<file path="src/rtl/ad9866_pkg.sv">
// ad9866_pkg: shared types, constants and the default init table for the AD9866 SPI controller
package ad9866_pkg;
  localparam int SPI_FRAME_W = 16;
  localparam logic [4:0] ADDR_RXGAIN = 5'h0A;
  localparam logic [4:0] ADDR_TXGAIN = 5'h11;
  typedef struct packed {
    logic       wr_en;
    logic [7:0] data;
  } init_entry_t;
  typedef enum logic [2:0] {PHY_IDLE, PHY_SETUP, PHY_LOW, PHY_HIGH, PHY_GAP} phy_state_t;
  typedef enum logic {SEQ_INIT, SEQ_RUN} seq_state_t;
  localparam init_entry_t [19:0] INIT_DEFAULT = {
    9'h000, 9'h000,
    9'h100,
    9'h000, 9'h000, 9'h000,
    9'h101,
    9'h141,
    9'h120,
    9'h000, 9'h000,
    9'h14B,
    9'h121,
    9'h000, 9'h000, 9'h000, 9'h000, 9'h000, 9'h000,
    9'h180
  };
  function automatic logic [SPI_FRAME_W-1:0] spi_frame(input logic rd, input logic [4:0] addr,
                                                       input logic [7:0] data);
    return {rd, 2'b00, addr, rd ? 8'h00 : data};
  endfunction
endpackage

</file>
<file path="src/rtl/ad9866_spi_phy.sv">
// ad9866_spi_phy: one 16-bit SPI frame per start, full-duplex shift, programmable SCLK and gap
module ad9866_spi_phy
  import ad9866_pkg::*;
#(
  parameter int CLK_DIV = 1,
  parameter int GAP     = 2
)(
  input  logic                   clk,
  input  logic                   reset_n,
  input  logic                   start_i,
  input  logic [SPI_FRAME_W-1:0] frame_i,
  input  logic                   sdo_i,
  output logic                   sclk_o,
  output logic                   sen_n_o,
  output logic                   sdio_o,
  output logic                   busy_o,
  output logic                   done_o,
  output logic [7:0]             rdata_o
);
  localparam logic [15:0] DIV_LAST = 16'(CLK_DIV - 1);
  localparam logic [15:0] GAP_LAST = 16'(GAP - 1);
  phy_state_t             state_q, state_d;
  logic [15:0]            cnt_q, cnt_d;
  logic [SPI_FRAME_W-1:0] shift_q, shift_d;
  logic [3:0]             bit_q, bit_d;
  logic                   div_end;
  assign div_end = cnt_q == DIV_LAST;
  // frame FSM: SETUP, then 16 HIGH phases separated by LOW phases, then the sen_n-high gap
  always_comb begin
    state_d = state_q;
    cnt_d   = cnt_q + 16'd1;
    shift_d = shift_q;
    bit_d   = bit_q;
    case (state_q)
      PHY_IDLE: begin
        cnt_d = '0;
        if (start_i) begin
          state_d = PHY_SETUP;
          shift_d = frame_i;
          bit_d   = '0;
        end
      end
      PHY_SETUP: if (div_end) begin
        cnt_d   = '0;
        state_d = PHY_HIGH;
      end
      PHY_HIGH: if (div_end) begin
        cnt_d   = '0;
        shift_d = {shift_q[SPI_FRAME_W-2:0], sdo_i};
        bit_d   = bit_q + 4'd1;
        state_d = (bit_q == 4'd15) ? PHY_GAP : PHY_LOW;
      end
      PHY_LOW: if (div_end) begin
        cnt_d   = '0;
        state_d = PHY_HIGH;
      end
      PHY_GAP: if (cnt_q == GAP_LAST) begin
        cnt_d   = '0;
        state_d = PHY_IDLE;
      end
      default: state_d = PHY_IDLE;
    endcase
  end
  // frame state register; reset drops any partial frame
  always_ff @(posedge clk or negedge reset_n) begin
    if (!reset_n) begin
      state_q <= PHY_IDLE;
      cnt_q   <= '0;
      shift_q <= '0;
      bit_q   <= '0;
    end else begin
      state_q <= state_d;
      cnt_q   <= cnt_d;
      shift_q <= shift_d;
      bit_q   <= bit_d;
    end
  end
  assign sclk_o  = state_q == PHY_HIGH;
  assign sen_n_o = !(state_q inside {PHY_SETUP, PHY_LOW, PHY_HIGH});
  assign sdio_o  = !sen_n_o & shift_q[SPI_FRAME_W-1];
  assign busy_o  = state_q != PHY_IDLE;
  assign done_o  = (state_q == PHY_GAP) && (cnt_q == '0);
  assign rdata_o = shift_q[7:0];
endmodule

</file>
<file path="src/rtl/ad9866_spi_ctrl.sv">
// ad9866_spi_ctrl: init-table sequencer plus host/RX-gain/TX-gain arbitration onto the SPI phy
module ad9866_spi_ctrl
  import ad9866_pkg::*;
#(
  parameter int                        NREGS       = 20,
  parameter init_entry_t [NREGS-1:0]   INIT_TABLE  = INIT_DEFAULT,
  parameter int                        CLK_DIV     = 1,
  parameter int                        GAP         = 2,
  parameter logic [4:0]                RXGAIN_ADDR = ADDR_RXGAIN,
  parameter logic [4:0]                TXGAIN_ADDR = ADDR_TXGAIN
)(
  input  logic       clk,
  input  logic       reset_n,
  output logic       sclk,
  output logic       sen_n,
  output logic       sdio,
  input  logic       sdo,
  input  logic       cmd_valid,
  output logic       cmd_ready,
  input  logic       cmd_rd,
  input  logic [4:0] cmd_addr,
  input  logic [7:0] cmd_wdata,
  output logic       rsp_valid,
  output logic [7:0] rsp_data,
  input  logic [5:0] rx_gain,
  input  logic [3:0] tx_gain,
  input  logic       reinit,
  output logic       init_done,
  output logic       busy
);
  seq_state_t             seq_q, seq_d;
  logic [5:0]             idx_q, idx_d;
  logic                   init_done_q, init_done_d;
  logic [5:0]             rx_sh_q, rx_sh_d;
  logic [3:0]             tx_sh_q, tx_sh_d;
  logic                   rd_q, rd_d;
  logic                   reinit_q, reinit_d;
  logic                   rsp_valid_q, rsp_valid_d;
  logic [7:0]             rsp_data_q, rsp_data_d;
  logic                   phy_start, phy_busy, phy_done;
  logic [SPI_FRAME_W-1:0] phy_frame;
  logic [7:0]             phy_rdata;
  init_entry_t            entry;
  assign entry     = INIT_TABLE[idx_q[4:0]];
  assign cmd_ready = (seq_q == SEQ_RUN) && !phy_busy && !reinit_q;
  // sequencer and arbiter: decisions are only taken while the phy is idle
  always_comb begin
    seq_d       = seq_q;
    idx_d       = idx_q;
    init_done_d = init_done_q;
    rx_sh_d     = rx_sh_q;
    tx_sh_d     = tx_sh_q;
    rd_d        = rd_q;
    reinit_d    = reinit_q | reinit;
    phy_start   = 1'b0;
    phy_frame   = '0;
    rsp_valid_d = phy_done & rd_q;
    rsp_data_d  = rsp_valid_d ? phy_rdata : rsp_data_q;
    if (!phy_busy) begin
      if (seq_q == SEQ_INIT) begin
        if (idx_q == 6'(NREGS)) begin
          seq_d       = SEQ_RUN;
          init_done_d = 1'b1;
        end else begin
          idx_d     = idx_q + 6'd1;
          rd_d      = 1'b0;
          phy_start = entry.wr_en;
          phy_frame = spi_frame(1'b0, idx_q[4:0], entry.data);
          if (!entry.wr_en && idx_q == 6'(NREGS - 1)) begin
            seq_d       = SEQ_RUN;
            init_done_d = 1'b1;
          end
        end
      end else if (reinit_q) begin
        seq_d       = SEQ_INIT;
        idx_d       = '0;
        init_done_d = 1'b0;
        reinit_d    = 1'b0;
      end else if (cmd_valid) begin
        phy_start = 1'b1;
        phy_frame = spi_frame(cmd_rd, cmd_addr, cmd_wdata);
        rd_d      = cmd_rd;
      end else if (rx_gain != rx_sh_q) begin
        phy_start = 1'b1;
        phy_frame = spi_frame(1'b0, RXGAIN_ADDR, {2'b01, rx_gain});
        rx_sh_d   = rx_gain;
        rd_d      = 1'b0;
      end else if (tx_gain != tx_sh_q) begin
        phy_start = 1'b1;
        phy_frame = spi_frame(1'b0, TXGAIN_ADDR, {4'h0, tx_gain});
        tx_sh_d   = tx_gain;
        rd_d      = 1'b0;
      end
    end
  end
  // sequencer state; gain shadows start at all-ones so both gains are sent after init
  always_ff @(posedge clk or negedge reset_n) begin
    if (!reset_n) begin
      seq_q       <= SEQ_INIT;
      idx_q       <= '0;
      init_done_q <= 1'b0;
      rx_sh_q     <= '1;
      tx_sh_q     <= '1;
      rd_q        <= 1'b0;
      reinit_q    <= 1'b0;
      rsp_valid_q <= 1'b0;
      rsp_data_q  <= '0;
    end else begin
      seq_q       <= seq_d;
      idx_q       <= idx_d;
      init_done_q <= init_done_d;
      rx_sh_q     <= rx_sh_d;
      tx_sh_q     <= tx_sh_d;
      rd_q        <= rd_d;
      reinit_q    <= reinit_d;
      rsp_valid_q <= rsp_valid_d;
      rsp_data_q  <= rsp_data_d;
    end
  end
  ad9866_spi_phy #(.CLK_DIV(CLK_DIV), .GAP(GAP)) u_phy (
    .clk     (clk),
    .reset_n (reset_n),
    .start_i (phy_start),
    .frame_i (phy_frame),
    .sdo_i   (sdo),
    .sclk_o  (sclk),
    .sen_n_o (sen_n),
    .sdio_o  (sdio),
    .busy_o  (phy_busy),
    .done_o  (phy_done),
    .rdata_o (phy_rdata)
  );
  assign busy      = phy_busy;
  assign init_done = init_done_q;
  assign rsp_valid = rsp_valid_q;
  assign rsp_data  = rsp_data_q;
endmodule

</file>
<file path="config.mk">
export PLATFORM = ihp-sg13g2
export DESIGN_NAME = ad9866_spi_ctrl
export DESIGN_NICKNAME = d
export VERILOG_FILES = /design/src/rtl/ad9866_pkg.sv /design/src/rtl/ad9866_spi_phy.sv /design/src/rtl/ad9866_spi_ctrl.sv
export SDC_FILE = /design/constraint.sdc
export NUM_CORES = 1
export LEC_CHECK = 0
export BUFFER_PORTS_ARGS = -buffer_cell sg13g2_buf_4
export CAP_MARGIN = 20
export CORE_MARGIN = 30
export CORE_UTILIZATION = 35
export CTS_CLUSTER_SIZE = 7
export DETAILED_ROUTE_END_ITERATION = 7
export HOLD_SLACK_MARGIN = 0.03
export SLEW_MARGIN = 0
export SYNTH_ARGS = -nofsm -noshare
export SYNTH_HDL_FRONTEND = slang
export SYNTH_HIERARCHICAL = 1
export SYNTH_SLANG_ARGS = --single-unit
</file>
<file path="constraint.sdc">
create_clock -name clk -period 2.5 [get_ports clk]
set_clock_uncertainty 0.05 [all_clocks]
set_input_delay 0.75 -clock clk [delete_from_list [all_inputs] [get_ports clk]]
set_output_delay 0.75 -clock clk [all_outputs]
set_load 0.03 [all_outputs]
</file>
Yosys cells after proc, flatten, opt, wreduce, memory -nomap -nowiden. Memory sizes are Yosys's and may differ from the RTL's. Cells that the tools add are included.

$add $sub $neg: 3. Order comparisons: 1. Eq/ne operators: 18. Muxes and demuxes: 51. Bitwise gates (word level): 7. Reductions and logical operators: 23.

Operator list (count): 16-bit two-way mux (8); 16-bit case mux with 3 select lines (1); 13-bit two-way mux (3); 16-bit case mux with 2 select lines (1); 1-bit two-way mux (24); 6-bit two-way mux (3); 16-bit by 1-bit adder with 16-bit output, second input constant (1); 16-bit by 1-bit == test with 1-bit output, second input constant (1); 16-bit logical NOT (1); 3-bit two-way mux (5); 6-bit by 5-bit == test with 1-bit output, second input constant (2); 3-bit case mux with 4 select lines (1); 9-bit two-way mux (1); 3-bit AND reduction (3); 3-bit nonzero test (3); 4-bit two-way mux (2); 8-bit two-way mux (1); 2-bit by 1-bit inequality test with 1-bit output, second input constant (4); 4-bit case mux with 2 select lines (1); 4-bit AND reduction (2); 6-bit by 1-bit adder with 6-bit output, second input constant (1); 3-bit by 2-bit == test with 1-bit output, second input constant (2); 5-bit by 6-bit less-than comparator with 1-bit output, second input constant (1); 2-bit inequality test, second input constant (3); 18 further kinds (28).

Register bits after elaboration: 68. ROM bits: 288. Output and inout port bits: 15. Logic and storage cells: 117. Memories kept: 1.

Memory list: (no name shown) (depth 32, width 9, read ports 1, clocked after Yosys merged registers in 0, write ports 0, line ad9866_spi_ctrl.sv:44) `assign entry = INIT_TABLE[idx_q[4:0]];`.

Depth between registers and ports, before layout. Gate-level depths: netlist of the first run.

Depth after elaboration: 9. Depth in mapped cells: 10. Mapped depth without buffers: 9.

By module. Netlist of the first run, hierarchy kept.

Modules (own cells, without submodules): ad9866_spi_phy (times used 1, cells each 249, area an instance 3864.1 um^2, seq. area each 1910.6 um^2); ad9866_spi_ctrl (times used 1, cells each 217, area an instance 3225.6 um^2, seq. area each 1420.7 um^2).

Least setup slack after synthesis of the first run. Ideal clock, no wire load.

Kind: in2reg. Start: input rx_gain[5]. End: register u_phy.shift_q[10]. Data arrival time: 1.762 ns. Required time: 2.323 ns. Path slack: 0.561 ns. Stages: 8. Cells stage by stage: xnor2_1 -> nor4_1 -> and2_1 -> a221oi_1 -> nand2_1 -> buf_1 -> nand2_1 -> o21ai_1.

Word-level cells in the longest chain between the ends: 8.

RTL lines: start: declaration (line ad9866_spi_ctrl.sv:25) `input logic [5:0] rx_gain,`; 6-bit inequality test (line ad9866_spi_ctrl.sv:83) `end else if (rx_gain != rx_sh_q) begin`; 1-bit two-way mux (line ad9866_spi_ctrl.sv:83); 1-bit two-way mux (line ad9866_spi_ctrl.sv:79) `end else if (cmd_valid) begin`; 1-bit two-way mux (line ad9866_spi_ctrl.sv:74) `end else if (reinit_q) begin`; 1-bit two-way mux (line ad9866_spi_ctrl.sv:60) `if (seq_q == SEQ_INIT) begin`; 1-bit two-way mux (line ad9866_spi_ctrl.sv:59) `if (!phy_busy) begin`; net phy_start (line ad9866_spi_ctrl.sv:40) `logic phy_start, phy_busy, phy_done;`; 2-bit inequality test (no line); 3-bit AND reduction (no line); end signal: assignment (line ad9866_spi_phy.sv:74) `shift_q <= shift_d;`; end: declaration (line ad9866_spi_phy.sv:24) `logic [SPI_FRAME_W-1:0] shift_q, shift_d;`.

The timed path passes the listed nets, and every way through them passes these cells. The select of a mux whose other input is x is not followed. A chain may end at the register's enable or synchronous reset.

Worst setup path after layout of the first run.
Start: register u_phy.state_q[2]. End: output cmd_ready.

Word-level cells in the longest chain between the ends: 4.

RTL lines: start: declaration (line ad9866_spi_phy.sv:22) `phy_state_t state_q, state_d;`; start signal: assignment (line ad9866_spi_phy.sv:72) `state_q <= state_d;`; 3-bit nonzero test (line ad9866_spi_phy.sv:81) `assign busy_o = state_q != PHY_IDLE;`; 1-bit logical NOT; 1-bit logical AND (2 in a row) (line ad9866_spi_ctrl.sv:45) `assign cmd_ready = (seq_q == SEQ_RUN) && !phy_busy && !reinit_q;`; end: declaration (line ad9866_spi_ctrl.sv:19) `output logic cmd_ready,`.

No other way between the ends.

==> results of run 1 <==
[cell usage after synthesis, drive strengths merged, types with 7 or more instances]
cell type	n	area [sq um]
a21o	7	88.9
a21oi	20	181
a22oi	27	293
and2	12	109
buf	34	290
dfrbpq	68	3330
inv	44	240
mux2	13	238
nand2	43	312
nand3	10	90.7
nand4	13	142
nor2	42	305
nor3	30	294
nor4	12	163
o21ai	44	399
xnor2	9	131
xor2	12	174
[metal layers]
metal | track usage [%] | vias to the layer above
Metal1 | - | 1813
Metal2 | 11.1 | 1605
Metal3 | 7.59 | 106
Metal4 | 0.0317 | 0
Metal5 | 0 | -
[layout make-up]
type | instances | area [sq um]
fillers | 1185 | 11300
flip-flops and latches | 68 | 3330
multi-input cells | 319 | 3220
repair buffers | 87 | 943
clock buffers | 17 | 749
inverters | 44 | 240
clock inverters | 12 | 65.3
tie cells | 2 | 14.5
[through the flow]
step / utilization (%) / power [mW] / setup slack (ns)
final: 43.1 / 2.92 / 0.454
after global routing: 43.1 / 2.99 / 0.297
after CTS: 43.1 / 2.93 / 0.421
after detailed placement: 39.0 / 1.57 / 0.237
after global placement: 39.0 / 1.57 / 0.331
after floorplan: - / 1.52 / 0.561
[worst max-delay path, stage by stage (launching register included)]
cell and delay [ns]:
dfrbpq_1 0.25, nor3_2 0.16, inv_1 0.20, nor2_1 0.18, buf_4 0.17
[state kept, by name, indices dropped and copies added, names as in the netlist]
register and flops:
tx_sh_q 4, u_phy/cnt_q 16, rsp_valid 1, u_phy/shift_q 16, rsp_data 8, rd_q 1
idx_q 6, reinit_q 1, init_done 1, u_phy/state_q 3, rx_sh_q 6, seq_q 1
u_phy/bit_q 4
[cell families (layout without fill, tap and decap cells)]
family	after synthesis	after routing	share of synthesized area, %
AOI/OAI and AO/OA	102	102	14.4
xor gates and xnor gates	21	21	4.30
buffers and inverters	78	160	7.47
DFF	68	68	47.0
muxes	13	13	3.35
other	1	2	0.102
and+or+nand+nor	183	183	23.4
[power groups by stage]
stage,Combinational (mW),Clock (mW),Sequential (mW)
5_1_grt,0.0797,1.42,1.48
3_5_place_dp,0.0724,0,1.49
2_1_floorplan,0.0241,0,1.49
3_3_place_gp,0.0712,0,1.49
4_1_cts,0.0729,1.38,1.48
6_report,0.0721,1.36,1.48
[path summary, 6_finish.rpt]
check	from	to	slack, ns	cells past startpoint
setup / recovery	u_phy/state_q[2]	cmd_ready	0.45	4
hold / removal	u_phy/shift_q[14]	u_phy/shift_q[14]	0.25	2
setup reg to reg	idx_q[3]	u_phy/shift_q[0]	0.70	9
hold reg to reg	u_phy/shift_q[14]	u_phy/shift_q[14]	0.25	2
max in group asynchronous	reset_n	u_phy/cnt_q[14]	1.28	3
min in group asynchronous	reset_n	init_done	0.60	1
[cells in the final DEF (no fill, tap or decap), types with 7 or more instances in the layout]
master,synthesis,layout
a22oi_1,27,27
buf_1,29,44
a21oi_1,20,20
and2_1,12,12
nor3_1,27,27
a21o_1,7,7
nand4_1,13,13
nor4_1,9,9
nor2_1,42,42
dfrbpq_1,68,68
buf_4,1,43
inv_1,44,56
buf_16,0,16
nand2_1,43,43
xor2_1,12,12
nand3_1,10,10
o21ai_1,44,44
xnor2_1,9,9
mux2_1,12,12
==> report_table.html, run 1 <==
<table>
<tr><th>Metric</th><th>Value</th></tr>
<tr><th colspan="2">Placed design</th></tr>
<tr><td>RePlAce Congestion</td><td>0.501</td></tr>
<tr><td>Placed cell count</td><td>520</td></tr>
<tr><td>Placed cell area</td><td>0.00775 sq mm</td></tr>
<tr><td># port buffers</td><td>43</td></tr>
<tr><td>Placed wire-length estimate</td><td>10.9 mm</td></tr>
<tr><th colspan="2">Flow run</th></tr>
<tr><td>Max capacitance violation total</td><td>0</td></tr>
<tr><th colspan="2">Power</th></tr>
<tr><td>Leakage</td><td>765 nW</td></tr>
<tr><td>Power per unit of standard cell area</td><td>340 mW/mm^2</td></tr>
<tr><td>Largest vdd supply drop</td><td>10.4 mV</td></tr>
<tr><td>Sequential cell fraction of total power</td><td>50.9%</td></tr>
<tr><td>Internal cell power</td><td>2.48 mW</td></tr>
<tr><td>Portion of total power attributed to combinational logic</td><td>2.5%</td></tr>
<tr><td>Switching Fraction</td><td>14.9%</td></tr>
<tr><td>Sw Pwr</td><td>433 uW</td></tr>
<tr><td>Power share of the clock group</td><td>46.7%</td></tr>
<tr><th colspan="2">STA</th></tr>
<tr><td>Pins over their fanout limit</td><td>1</td></tr>
<tr><td>Setup violators final</td><td>0</td></tr>
<tr><td>Min cycle time layout</td><td>2.05 ns</td></tr>
<tr><td>Smallest hold slack</td><td>0.245 ns</td></tr>
<tr><td>Achievable frequency</td><td>0.489 GHz</td></tr>
<tr><td>Fin crit share</td><td>81.8%</td></tr>
<tr><td>Least-Margin Pin Slew</td><td>0.332 ns</td></tr>
<tr><td>Max-slew headroom</td><td>86.8%</td></tr>
<tr><td>Unrepaired setup endpoints after global routing</td><td>no</td></tr>
<tr><td>Setup tns final</td><td>0 ns</td></tr>
<tr><td>Final Max Tran Viols</td><td>0</td></tr>
<tr><td>Count of endpoints failing hold in the final timing report</td><td>0</td></tr>
<tr><th colspan="2">Clock network</th></tr>
<tr><td>Root buf cell</td><td>buf_8</td></tr>
<tr><td>Resized cells post-CTS</td><td>0</td></tr>
<tr><td>Number of CTS-inserted buffers</td><td>17</td></tr>
<tr><td>Clk pin slew, worst setup/hold paths</td><td>0.03 ns</td></tr>
<tr><td>Buffer levels on the longest clock path</td><td>2</td></tr>
<tr><td>Post-CTS setup-driven buffer insertion count</td><td>0</td></tr>
<tr><td>Clock tree from TritonCTS</td><td>done</td></tr>
<tr><td>Clk Latency, worst-skew pair</td><td>0.29 ns</td></tr>
<tr><td>Count of H-tree levels built during CTS</td><td>4</td></tr>
<tr><td>Post-CTS Hold Fix Bufs</td><td>0</td></tr>
<tr><td>Clk sink count</td><td>68</td></tr>
<tr><th colspan="2">Global route</th></tr>
<tr><td>Antenna violations before repair</td><td>0</td></tr>
<tr><td>Via count of the first global-routing pass</td><td>3464</td></tr>
<tr><td>GR Util All Layers</td><td>4.58%</td></tr>
<tr><td>Pin count of the biggest net entering global routing</td><td>17</td></tr>
<tr><td>Global route overflow</td><td>0</td></tr>
<tr><td>Wire length of the first global-routing pass</td><td>21.8 mm</td></tr>
<tr><th colspan="2">Worst setup path</th></tr>
<tr><td>Nature of the critical path endpoint</td><td>output pin</td></tr>
<tr><td>Required arrival time at the worst endpoint</td><td>1.70 ns</td></tr>
<tr><td>Max FO, Critical Path</td><td>8</td></tr>
<tr><td>Start-to-end type of the worst setup path</td><td>flop to output pin</td></tr>
<tr><td>Crit path launch type</td><td>flop</td></tr>
<tr><td>Arr. time, crit path</td><td>1.25 ns</td></tr>
<tr><th colspan="2">Yosys</th></tr>
<tr><td>Yosys Warn Count</td><td>4</td></tr>
<tr><td>Cell area after synthesis</td><td>0.00709 sq mm</td></tr>
<tr><td>Synthesized area divided by synthesized cell count</td><td>15.2 sq um</td></tr>
<tr><td>Portion of the post-synthesis area used by sequential elements</td><td>47.0%</td></tr>
<tr><td>Library cells used by synthesis</td><td>33</td></tr>
<tr><td>Instance count of the mapped netlist</td><td>466</td></tr>
<tr><td>Primary FF master, synth</td><td>dfrbpq_1</td></tr>
<tr><td>Synthesized flop and latch total</td><td>68</td></tr>
<tr><th colspan="2">Die</th></tr>
<tr><td>Die span in y</td><td>202 um</td></tr>
<tr><td>Top-Level Pins</td><td>44</td></tr>
<tr><td>Die X</td><td>202 um</td></tr>
<tr><td>Standard-cell row count</td><td>37</td></tr>
<tr><td>Die outline area</td><td>0.0409 sq mm</td></tr>
<tr><td>Core region area</td><td>0.0199 sq mm</td></tr>
<tr><td>Well-Tap Cells</td><td>0</td></tr>
<tr><td>Starting Density</td><td>35.7%</td></tr>
<tr><th colspan="2">Min path</th></tr>
<tr><td>Hold/Removal Path Class</td><td>flop to flop</td></tr>
<tr><th colspan="2">Detailed routing</th></tr>
<tr><td>DR WL/cell</td><td>25.2 um</td></tr>
<tr><td>Total via count after detailed routing</td><td>3524</td></tr>
<tr><td>Metal3 wire len</td><td>6.53 mm</td></tr>
<tr><td>Post-detailed-route count of antenna-violating nets</td><td>0</td></tr>
<tr><td>Aggregate routed wire length</td><td>13.9 mm</td></tr>
<tr><td>Drt first-iter violations</td><td>247</td></tr>
<tr><td>Count of unresolved DRC violations after routing</td><td>0</td></tr>
<tr><td>Total length of routed Metal4 wires</td><td>416 um</td></tr>
<tr><td>Detailed-routing iteration count for the pre-antenna-repair pass</td><td>4</td></tr>
<tr><td>WL Metal2</td><td>6.92 mm</td></tr>
<tr><td>Highest routing layer actually used</td><td>Metal4</td></tr>
<tr><td>DR vias/cell</td><td>6.42</td></tr>
<tr><th colspan="2">Final layout</th></tr>
<tr><td>Number of inserted diodes</td><td>0</td></tr>
<tr><td>Area added between synthesis and finish</td><td>20.8%</td></tr>
<tr><td>Fin cells</td><td>549</td></tr>
<tr><td>Layout cell share with drive strength beyond 1</td><td>12.6%</td></tr>
<tr><td>Number of nets at the end of the flow</td><td>568</td></tr>
<tr><td>Final Cell Area</td><td>0.00857 sq mm</td></tr>
<tr><th colspan="2">Run status</th></tr>
<tr><td>Outcome</td><td>finished, violations left</td></tr>
<tr><td>Violated checks</td><td>fanout limit</td></tr>
</table>
Power figures use the tool's default switching activity.
==> run 2, diff against run 1 <==
clock period = 1.7 ns   (was 2.5 ns; I/O delays follow)
==> report_table.html, run 2 (synthesized netlist as in run 1, its figures left out) <==
<table>
<tr><th>Metric</th><th>Value</th></tr>
<tr><th colspan="2">Die</th></tr>
<tr><td>Die outline area</td><td>0.0409 sq mm (unchanged)</td></tr>
<tr><td>Well-Tap Cells</td><td>0 (unchanged)</td></tr>
<tr><td>Standard-cell row count</td><td>37 (unchanged)</td></tr>
<tr><td>Die X</td><td>202 um (unchanged)</td></tr>
<tr><td>Core region area</td><td>0.0199 sq mm (unchanged)</td></tr>
<tr><td>Die span in y</td><td>202 um (unchanged)</td></tr>
<tr><td>Starting Density</td><td>35.7% (unchanged)</td></tr>
<tr><td>Top-Level Pins</td><td>44 (unchanged)</td></tr>
<tr><th colspan="2">Worst setup path</th></tr>
<tr><td>Cells along the critical path</td><td>nor3_2, inv_4, buf_8, nor2_2, buf_8</td></tr>
<tr><td>Highest-delay cell along the critical path</td><td>dfrbpq_2</td></tr>
<tr><td>Arr. time, crit path</td><td>1.02 ns (-0.23 ns)</td></tr>
<tr><td>Crit path launch type</td><td>flop</td></tr>
<tr><td>Largest stage delay on the critical path</td><td>0.21 ns (-0.04 ns)</td></tr>
<tr><td>Start-to-end type of the worst setup path</td><td>flop to output pin</td></tr>
<tr><td>Cell repeated most along the worst path</td><td>buf_8</td></tr>
<tr><td>Required arrival time at the worst endpoint</td><td>1.14 ns (-0.56 ns)</td></tr>
<tr><td>CP bufs+invs</td><td>3 (+1)</td></tr>
<tr><td>Nature of the critical path endpoint</td><td>output pin</td></tr>
<tr><td>Kind of cell adding the most delay to the critical path</td><td>buffers and inverters</td></tr>
<tr><td>Max FO, Critical Path</td><td>6 (-2)</td></tr>
<tr><th colspan="2">Global route</th></tr>
<tr><td>Via count of the first global-routing pass</td><td>3635 (+4.9%)</td></tr>
<tr><td>Global route overflow</td><td>0 (unchanged)</td></tr>
<tr><td>Antenna violations before repair</td><td>0 (unchanged)</td></tr>
<tr><td>Pin count of the biggest net entering global routing</td><td>17 (unchanged)</td></tr>
<tr><td>Wire length of the first global-routing pass</td><td>23.0 mm (+5.9%)</td></tr>
<tr><td>GR Util All Layers</td><td>4.79% (+0.21 points)</td></tr>
<tr><th colspan="2">STA</th></tr>
<tr><td>Least-Margin Pin Slew</td><td>0.309 ns (-0.0231 ns)</td></tr>
<tr><td>Final Max Tran Viols</td><td>0 (unchanged)</td></tr>
<tr><td>Count of endpoints failing hold in the final timing report</td><td>0 (unchanged)</td></tr>
<tr><td>Max-slew headroom</td><td>87.7% (+0.92 points)</td></tr>
<tr><td>Final worst-path setup slack</td><td>0.118 ns (-0.336 ns)</td></tr>
<tr><td>Achievable frequency</td><td>0.632 GHz</td></tr>
<tr><td>Min cycle time layout</td><td>1.58 ns</td></tr>
<tr><td>Smallest hold slack</td><td>0.248 ns (+0.00309 ns)</td></tr>
<tr><td>Fin crit share</td><td>93.1%</td></tr>
<tr><td>Setup tns final</td><td>0 ns (unchanged)</td></tr>
<tr><td>Unrepaired setup endpoints after global routing</td><td>no</td></tr>
<tr><td>Pins over their fanout limit</td><td>1 (unchanged)</td></tr>
<tr><td>Setup violators final</td><td>0 (unchanged)</td></tr>
<tr><th colspan="2">Final layout</th></tr>
<tr><td>Sequential cell area in the final layout</td><td>0.00333 sq mm (+0.11%)</td></tr>
<tr><td>Number of nets at the end of the flow</td><td>593 (+4.4%)</td></tr>
<tr><td>Layout cell share with drive strength beyond 1</td><td>15.0% (+2.4 points)</td></tr>
<tr><td>Fin cells</td><td>574 (+4.6%)</td></tr>
<tr><td>Combined area of the multi-input logic cells</td><td>0.00323 sq mm (+0.11%)</td></tr>
<tr><td>Commonest cells after routing, fill and taps aside</td><td>66 x dfrbpq_1, 56 x buf_1, 55 x inv_1, 44 x o21ai_1</td></tr>
<tr><td>Final core utilization</td><td>44.3% (+1.2 points)</td></tr>
<tr><td>Final Cell Area</td><td>0.00881 sq mm (+2.9%)</td></tr>
<tr><td>Number of inserted diodes</td><td>0 (unchanged)</td></tr>
<tr><td>Most common cell after layout, fill and taps aside</td><td>dfrbpq_1</td></tr>
<tr><td>Final-layout fill cell count</td><td>1226 (+3.5%)</td></tr>
<tr><td>Area added between synthesis and finish</td><td>24.3%</td></tr>
<tr><th colspan="2">Clock network</th></tr>
<tr><td>Root buf cell</td><td>buf_8</td></tr>
<tr><td>Count of H-tree levels built during CTS</td><td>4 (unchanged)</td></tr>
<tr><td>Clk pin slew, worst setup/hold paths</td><td>0.03 ns (about the same)</td></tr>
<tr><td>Clk Latency, worst-skew pair</td><td>0.30 ns (about the same)</td></tr>
<tr><td>Buffer levels on the longest clock path</td><td>2 (unchanged)</td></tr>
<tr><td>Number of CTS-inserted buffers</td><td>17 (unchanged)</td></tr>
<tr><td>Clk sink count</td><td>68 (unchanged)</td></tr>
<tr><td>Post-CTS Hold Fix Bufs</td><td>0 (unchanged)</td></tr>
<tr><td>Clock tree from TritonCTS</td><td>done</td></tr>
<tr><th colspan="2">Detailed routing</th></tr>
<tr><td>DR WL/cell</td><td>25.0 um (-1.1%)</td></tr>
<tr><td>Count of unresolved DRC violations after routing</td><td>0 (unchanged)</td></tr>
<tr><td>Total via count after detailed routing</td><td>3509 (-0.43%)</td></tr>
<tr><td>Detailed-routing iteration count for the pre-antenna-repair pass</td><td>4 (unchanged)</td></tr>
<tr><td>DR vias/cell</td><td>6.11 (-4.8%)</td></tr>
<tr><td>Aggregate routed wire length</td><td>14.3 mm (+3.4%)</td></tr>
<tr><td>Post-detailed-route count of antenna-violating nets</td><td>0 (unchanged)</td></tr>
<tr><td>Drt first-iter violations</td><td>189 (-23%)</td></tr>
<tr><th colspan="2">Power</th></tr>
<tr><td>Power per unit of standard cell area</td><td>488 mW/mm^2 (+43%)</td></tr>
<tr><td>Total chip power</td><td>4.30 mW (+48%)</td></tr>
<tr><td>Leakage</td><td>740 nW (-3.3%)</td></tr>
<tr><td>Largest vdd supply drop</td><td>2.98 mV (-71%)</td></tr>
<tr><th colspan="2">Placed design</th></tr>
<tr><td>Placed cell count</td><td>543 (+4.4%)</td></tr>
<tr><td># port buffers</td><td>43 (unchanged)</td></tr>
<tr><td>Placed wire-length estimate</td><td>11.4 mm (+3.8%)</td></tr>
<tr><td>Minimum setup slack after placement</td><td>-0.148 ns (-0.385 ns)</td></tr>
<tr><td>Placed cell area</td><td>0.00795 sq mm (+2.6%)</td></tr>
<tr><td>RePlAce Congestion</td><td>0.500 (-0.18%)</td></tr>
<tr><th colspan="2">Run status</th></tr>
<tr><td>Outcome</td><td>finished, violations left</td></tr>
<tr><td>Violated checks</td><td>fanout limit</td></tr>
<tr><th colspan="2">Min path</th></tr>
<tr><td>Hold/Removal Path Class</td><td>flop to flop</td></tr>
<tr><th colspan="2">Flow run</th></tr>
<tr><td>Max capacitance violation total</td><td>0 (unchanged)</td></tr>
</table>
[run 2: power by group]
part	internal [mW]	total (mW)	switching, mW
sequential	2.17	2.18	0.0116
clock	1.43	2.01	0.581
combinational	0.0565	0.111	0.0549
total	3.65	4.30	0.648
[run 2: routing by layer]
metal	vias to the layer above	GRT usage, %	wire length, um
Metal5	-	0	0
Metal4	0	0.0212	196
Metal3	56	8.09	6770
Metal2	1586	11.4	7370
Metal1	1867	-	-
[run 2: what timing repair did]
item                                    CTS  global route
setup buffers                             0             2
pin swaps                                 1             2
gates resized for setup                   1             5
gates cloned                              0             0
endpoints found under the setup margin    1             2
[run 2: area by class of cell]
cell class                      count  area share (%)
Multi-Input combinational cell    319            36.6
Sequential cell                    68            37.8
Timing Repair Buffer              112            13.4
Clock buffer                       17            8.50
Clock inverter                     12           0.741
Tie cell                            2           0.165
Inverter                           44            2.78
[run 2: final timing paths]
check	slack [ns]	depth (start not counted)	start	to
min in group asynchronous	0.39	1	reset_n	init_done
setup reg to reg	0.17	8	idx_q[3]	u_phy/bit_q[0]
hold reg to reg	0.25	2	tx_sh_q[1]	tx_sh_q[1]
max in group asynchronous	0.83	3	reset_n	rsp_data[5]
hold / removal	0.25	2	tx_sh_q[1]	tx_sh_q[1]
setup / recovery	0.12	5	u_phy/state_q[0]	cmd_ready
[run 2: worst reg2reg max path, stage delays in order (launching register included)]
cell and delay, ns:
dfrbpq_1 0.29, nor2b_1 0.12, nor3_1 0.11, o21ai_1 0.09, a221oi_1 0.27, and2_1 0.19
buf_1 0.12, nor2_1 0.05, mux2_2 0.13
==> run 3, diff against run 2 <==
ABC_AREA = 1   (was not set)
PLACE_DENSITY_LB_ADDON = 0.15   (was not set)
SKIP_CTS_REPAIR_TIMING = 1   (was not set)
==> report_table.html, run 3 <==
<table>
<tr><th>Metric</th><th>Value</th></tr>
<tr><th colspan="2">Run status</th></tr>
<tr><td>Outcome</td><td>finished, violations left</td></tr>
<tr><td>Violated checks</td><td>fanout limit</td></tr>
<tr><th colspan="2">Detailed routing</th></tr>
<tr><td>Total via count after detailed routing</td><td>3508 (-0.028%)</td></tr>
<tr><td>DR WL/cell</td><td>22.6 um (-9.4%)</td></tr>
<tr><td>Detailed-routing iteration count for the pre-antenna-repair pass</td><td>4 (unchanged)</td></tr>
<tr><td>Post-detailed-route count of antenna-violating nets</td><td>0 (unchanged)</td></tr>
<tr><td>DR vias/cell</td><td>5.57 (-8.9%)</td></tr>
<tr><td>Drt first-iter violations</td><td>113 (-40%)</td></tr>
<tr><td>Total length of routed Metal4 wires</td><td>245 um (+25%)</td></tr>
<tr><td>Metal3 wire len</td><td>6.25 mm (-7.7%)</td></tr>
<tr><td>Count of unresolved DRC violations after routing</td><td>0 (unchanged)</td></tr>
<tr><td>Aggregate routed wire length</td><td>14.3 mm (-0.58%)</td></tr>
<tr><td>WL Metal2</td><td>7.76 mm (+5.3%)</td></tr>
<tr><th colspan="2">Worst setup path</th></tr>
<tr><td>Largest stage delay on the critical path</td><td>0.25 ns (+0.04 ns)</td></tr>
<tr><td>Crit path launch</td><td>seq_q</td></tr>
<tr><td>Crit path launch type</td><td>flop</td></tr>
<tr><td>Launching point of the worst reg2reg path</td><td>u_phy/cnt_q[1]</td></tr>
<tr><td>Nature of the critical path endpoint</td><td>output pin</td></tr>
<tr><td>Start-to-end type of the worst setup path</td><td>flop to output pin</td></tr>
<tr><td>Highest-delay cell along the critical path</td><td>dfrbpq_1</td></tr>
<tr><td>Endpoint of the worst register-to-register path</td><td>u_phy/cnt_q[15]</td></tr>
<tr><td>CP bufs+invs</td><td>3 (unchanged)</td></tr>
<tr><td>Logic depth of the worst path, buffers included</td><td>5 (unchanged)</td></tr>
<tr><td>Required arrival time at the worst endpoint</td><td>1.14 ns (about the same)</td></tr>
<tr><td>Max FO, Critical Path</td><td>7 (+1)</td></tr>
<tr><td>Length in cells of the worst reg-to-reg path</td><td>9 (+1)</td></tr>
<tr><td>Arr. time, crit path</td><td>1.06 ns (+0.04 ns)</td></tr>
<tr><td>Kind of cell adding the most delay to the critical path</td><td>simple AND/OR/NAND/NOR gates</td></tr>
<tr><td>Cells along the critical path</td><td>inv_2, nor2_2, nand2_2, inv_4, buf_4</td></tr>
<tr><td>Crit path to</td><td>cmd_ready</td></tr>
<tr><td>Slack of the worst reg-to-reg path</td><td>0.15 ns (-0.02 ns)</td></tr>
<tr><th colspan="2">Final layout</th></tr>
<tr><td>Layout cell share with drive strength beyond 1</td><td>15.6% (+0.57 points)</td></tr>
<tr><td>Final core utilization</td><td>45.0% (+0.68 points)</td></tr>
<tr><td>Area added between synthesis and finish</td><td>26.7%</td></tr>
<tr><td>Sequential cell area in the final layout</td><td>0.00333 sq mm (-0.11%)</td></tr>
<tr><td>Number of inserted diodes</td><td>0 (unchanged)</td></tr>
<tr><td>Most common cell after layout, fill and taps aside</td><td>nand2_1</td></tr>
<tr><td>Final Cell Area</td><td>0.00889 sq mm (+0.84%)</td></tr>
<tr><td>Combined area of the multi-input logic cells</td><td>0.00314 sq mm (-2.6%)</td></tr>
<tr><td>Final-layout fill cell count</td><td>1200 (-2.1%)</td></tr>
<tr><td>Fin cells</td><td>630 (+9.8%)</td></tr>
<tr><td>Number of nets at the end of the flow</td><td>649 (+9.4%)</td></tr>
<tr><td>Commonest cells after routing, fill and taps aside</td><td>76 x nand2_1, 69 x inv_1, 68 x dfrbpq_1, 64 x buf_1, 63 x nor2_1</td></tr>
<tr><th colspan="2">Power</th></tr>
<tr><td>Total chip power</td><td>4.25 mW (-1.3%)</td></tr>
<tr><td>Largest vdd supply drop</td><td>10.4 mV (+250%)</td></tr>
<tr><td>Sw Pwr</td><td>651 uW (+0.47%)</td></tr>
<tr><td>Internal cell power</td><td>3.60 mW (-1.6%)</td></tr>
<tr><td>Power per unit of standard cell area</td><td>478 mW/mm^2 (-2.1%)</td></tr>
<tr><td>Leakage</td><td>734 nW (-0.76%)</td></tr>
<tr><td>Switching Fraction</td><td>15.3% (+0.27 points)</td></tr>
<tr><td>Portion of total power attributed to combinational logic</td><td>2.5% (about the same)</td></tr>
<tr><td>Power share of the clock group</td><td>47.7% (+1.0 points)</td></tr>
<tr><td>Sequential cell fraction of total power</td><td>49.8% (-0.9 points)</td></tr>
<tr><th colspan="2">Yosys</th></tr>
<tr><td>Share of synthesized area spent on multiplexers</td><td>2.07% (-1.3 points)</td></tr>
<tr><td>Portion of the post-synthesis area used by sequential elements</td><td>47.5% (+0.50 points)</td></tr>
<tr><td>Yosys top cell area share</td><td>47.5% (+0.50 points)</td></tr>
<tr><td>Instance count of the mapped netlist</td><td>503 (+7.9%)</td></tr>
<tr><td>Cell with the most instances after synthesis</td><td>nand2_1</td></tr>
<tr><td>Cell type contributing the most total cell area after synthesis</td><td>dfrbpq_1</td></tr>
<tr><td>Synthesized area divided by synthesized cell count</td><td>13.9 sq um (-8.4%)</td></tr>
<tr><td>Cell area after synthesis</td><td>0.00701 sq mm (-1.1%)</td></tr>
<tr><td>Share of synthesized cell area in and, or, nand and nor gates</td><td>28.2% (+4.8 points)</td></tr>
<tr><td>Library cells used by synthesis</td><td>31 (-6.1%)</td></tr>
<tr><td>Main combinational cell family by area after synthesis</td><td>simple AND/OR/NAND/NOR gates</td></tr>
<tr><td>Complex-gate fraction of the synthesized area</td><td>11.7% (-2.7 points)</td></tr>
<tr><td>Primary FF master, synth</td><td>dfrbpq_1</td></tr>
<tr><td>Synth top cells by count</td><td>78 x nand2_1, 68 x dfrbpq_1, 66 x nor2_1, 58 x inv_1, 45 x a21oi_1</td></tr>
<tr><td>XOR/XNOR Fraction of Synth Area</td><td>2.48% (-1.8 points)</td></tr>
<tr><td>Yosys Warn Count</td><td>4 (unchanged)</td></tr>
<tr><td>Synthesized flop and latch total</td><td>68 (unchanged)</td></tr>
<tr><td>Area contributors post-synth</td><td>dfrbpq_1 47%, nand2_1 8.1%, nor2_1 6.8%</td></tr>
<tr><th colspan="2">Clock network</th></tr>
<tr><td>Root buf cell</td><td>buf_8</td></tr>
<tr><td>Buffer levels on the longest clock path</td><td>2 (unchanged)</td></tr>
<tr><td>Clk Latency, worst-skew pair</td><td>0.29 ns (about the same)</td></tr>
<tr><td>Number of CTS-inserted buffers</td><td>17 (unchanged)</td></tr>
<tr><td>Clk pin slew, worst setup/hold paths</td><td>0.03 ns (about the same)</td></tr>
<tr><td>Clock tree from TritonCTS</td><td>done</td></tr>
<tr><td>Count of H-tree levels built during CTS</td><td>4 (unchanged)</td></tr>
<tr><td>Clk sink count</td><td>68 (unchanged)</td></tr>
<tr><th colspan="2">STA</th></tr>
<tr><td>Unrepaired setup endpoints after global routing</td><td>yes</td></tr>
<tr><td>Smallest hold slack</td><td>0.247 ns (-0.00156 ns)</td></tr>
<tr><td>Setup tns final</td><td>0 ns (unchanged)</td></tr>
<tr><td>Final worst-path setup slack</td><td>0.0778 ns (-0.0402 ns)</td></tr>
<tr><td>Fin crit share</td><td>95.4% (+2.4 points)</td></tr>
<tr><td>Pins over their fanout limit</td><td>1 (unchanged)</td></tr>
<tr><td>Min cycle time layout</td><td>1.62 ns (+0.0402 ns)</td></tr>
<tr><td>Setup violators final</td><td>0 (unchanged)</td></tr>
<tr><td>Final Max Tran Viols</td><td>0 (unchanged)</td></tr>
<tr><td>Count of endpoints failing hold in the final timing report</td><td>0 (unchanged)</td></tr>
<tr><td>Achievable frequency</td><td>0.616 GHz (-2.5%)</td></tr>
<tr><td>Max-slew headroom</td><td>90.7% (+3.0 points)</td></tr>
<tr><td>Least-Margin Pin Slew</td><td>0.234 ns (-0.0749 ns)</td></tr>
<tr><th colspan="2">Die</th></tr>
<tr><td>Well-Tap Cells</td><td>0 (unchanged)</td></tr>
<tr><td>Standard-cell row count</td><td>37 (unchanged)</td></tr>
<tr><td>Core region area</td><td>0.0197 sq mm (-0.68%)</td></tr>
<tr><td>Top-Level Pins</td><td>44 (unchanged)</td></tr>
<tr><td>Die outline area</td><td>0.0406 sq mm (-0.76%)</td></tr>
<tr><td>Starting Density</td><td>35.5% (-0.14 points)</td></tr>
<tr><td>Die span in y</td><td>202 um (-0.38%)</td></tr>
<tr><td>Die X</td><td>202 um (-0.38%)</td></tr>
<tr><th colspan="2">Placed design</th></tr>
<tr><td>RePlAce Congestion</td><td>0.488 (-2.5%)</td></tr>
<tr><td>Minimum setup slack after placement</td><td>-0.154 ns (-0.00615 ns)</td></tr>
<tr><td># port buffers</td><td>43 (unchanged)</td></tr>
<tr><td>Placed wire-length estimate</td><td>11.2 mm (-1.3%)</td></tr>
<tr><td>Placed cell count</td><td>595 (+9.6%)</td></tr>
<tr><td>Placed cell area</td><td>0.00800 sq mm (+0.64%)</td></tr>
<tr><th colspan="2">Min path</th></tr>
<tr><td>Hold/Removal Path Class</td><td>flop to flop</td></tr>
<tr><th colspan="2">Global route</th></tr>
<tr><td>Antenna violations before repair</td><td>0 (unchanged)</td></tr>
<tr><td>Wire length of the first global-routing pass</td><td>22.2 mm (-3.6%)</td></tr>
<tr><td>Pin count of the biggest net entering global routing</td><td>17 (unchanged)</td></tr>
<tr><td>Global route overflow</td><td>0 (unchanged)</td></tr>
<tr><td>Via count of the first global-routing pass</td><td>3586 (-1.3%)</td></tr>
<tr><td>GR Util All Layers</td><td>4.84% (+0.049 points)</td></tr>
<tr><th colspan="2">Flow run</th></tr>
<tr><td>Max capacitance violation total</td><td>0 (unchanged)</td></tr>
</table>
[run 3: changes by cell type after synthesis, moves of 12 or more]
cell      change
inv_1        +14
nand2_1      +35
nand3_1      +13
nor2_1       +24
a22oi_1      -25
nand2b_1     +12
a21oi_1      +25
[run 3: worst register-to-register path, stage by stage (launching register included)]
cell and delay, ns:
dfrbpq_1 0.21, nand2_2 0.09, nor3_2 0.15, nand4_1 0.21, nor3_2 0.12, nand4_1 0.20, nor3_2 0.18, nand2_2 0.09
nand2b_2 0.04, nor2b_2 0.09
[run 3: how the worst min path moves through the flow]
stage | startpoint | end | depth (start not counted)
after CTS | rd_q | rd_q | 2
after floorplan | rd_q | rd_q | 2
after global placement | u_phy/cnt_q[2] | u_phy/cnt_q[2] | 2
final | tx_sh_q[1] | tx_sh_q[1] | 2
after global routing | u_phy/cnt_q[2] | u_phy/cnt_q[2] | 2
after detailed placement | rd_q | rd_q | 2
[run 3: power groups by stage]
stage          Sequential, mW  Clock, mW  Combinational, mW
3_3_place_gp             2.13          0              0.105
6_report                 2.12       2.03              0.104
3_5_place_dp             2.13          0              0.104
2_1_floorplan            2.14          0             0.0226
4_1_cts                  2.12       2.06              0.105
5_1_grt                  2.12       2.12              0.114
[run 3: layer usage]
metal | up-vias | global-route usage [%] | part of all wire [%]
Metal1 | 1920 | - | -
Metal3 | 49 | 7.82 | 44
Metal2 | 1539 | 11.9 | 54
Metal5 | - | 0 | 0
Metal4 | 0 | 0.0666 | 1.7
[run 3: cell families (layout without fill, tap and decap cells)]
logic type	Yosys count	after routing
other cells	1	2
flops	68	68
compound gates	89	89
simple gates	238	238
buf+inv	87	213
mux	8	8
xor+xnor	12	12
[run 3: cell type report]
type                    instances  area share [%]
clock inverters                12           0.735
tie cells                       2           0.163
repair buffers                122            13.9
inverters                      62            3.94
flip-flops and latches         68            37.5
clock buffers                  17            8.43
multi-input cells             347            35.3
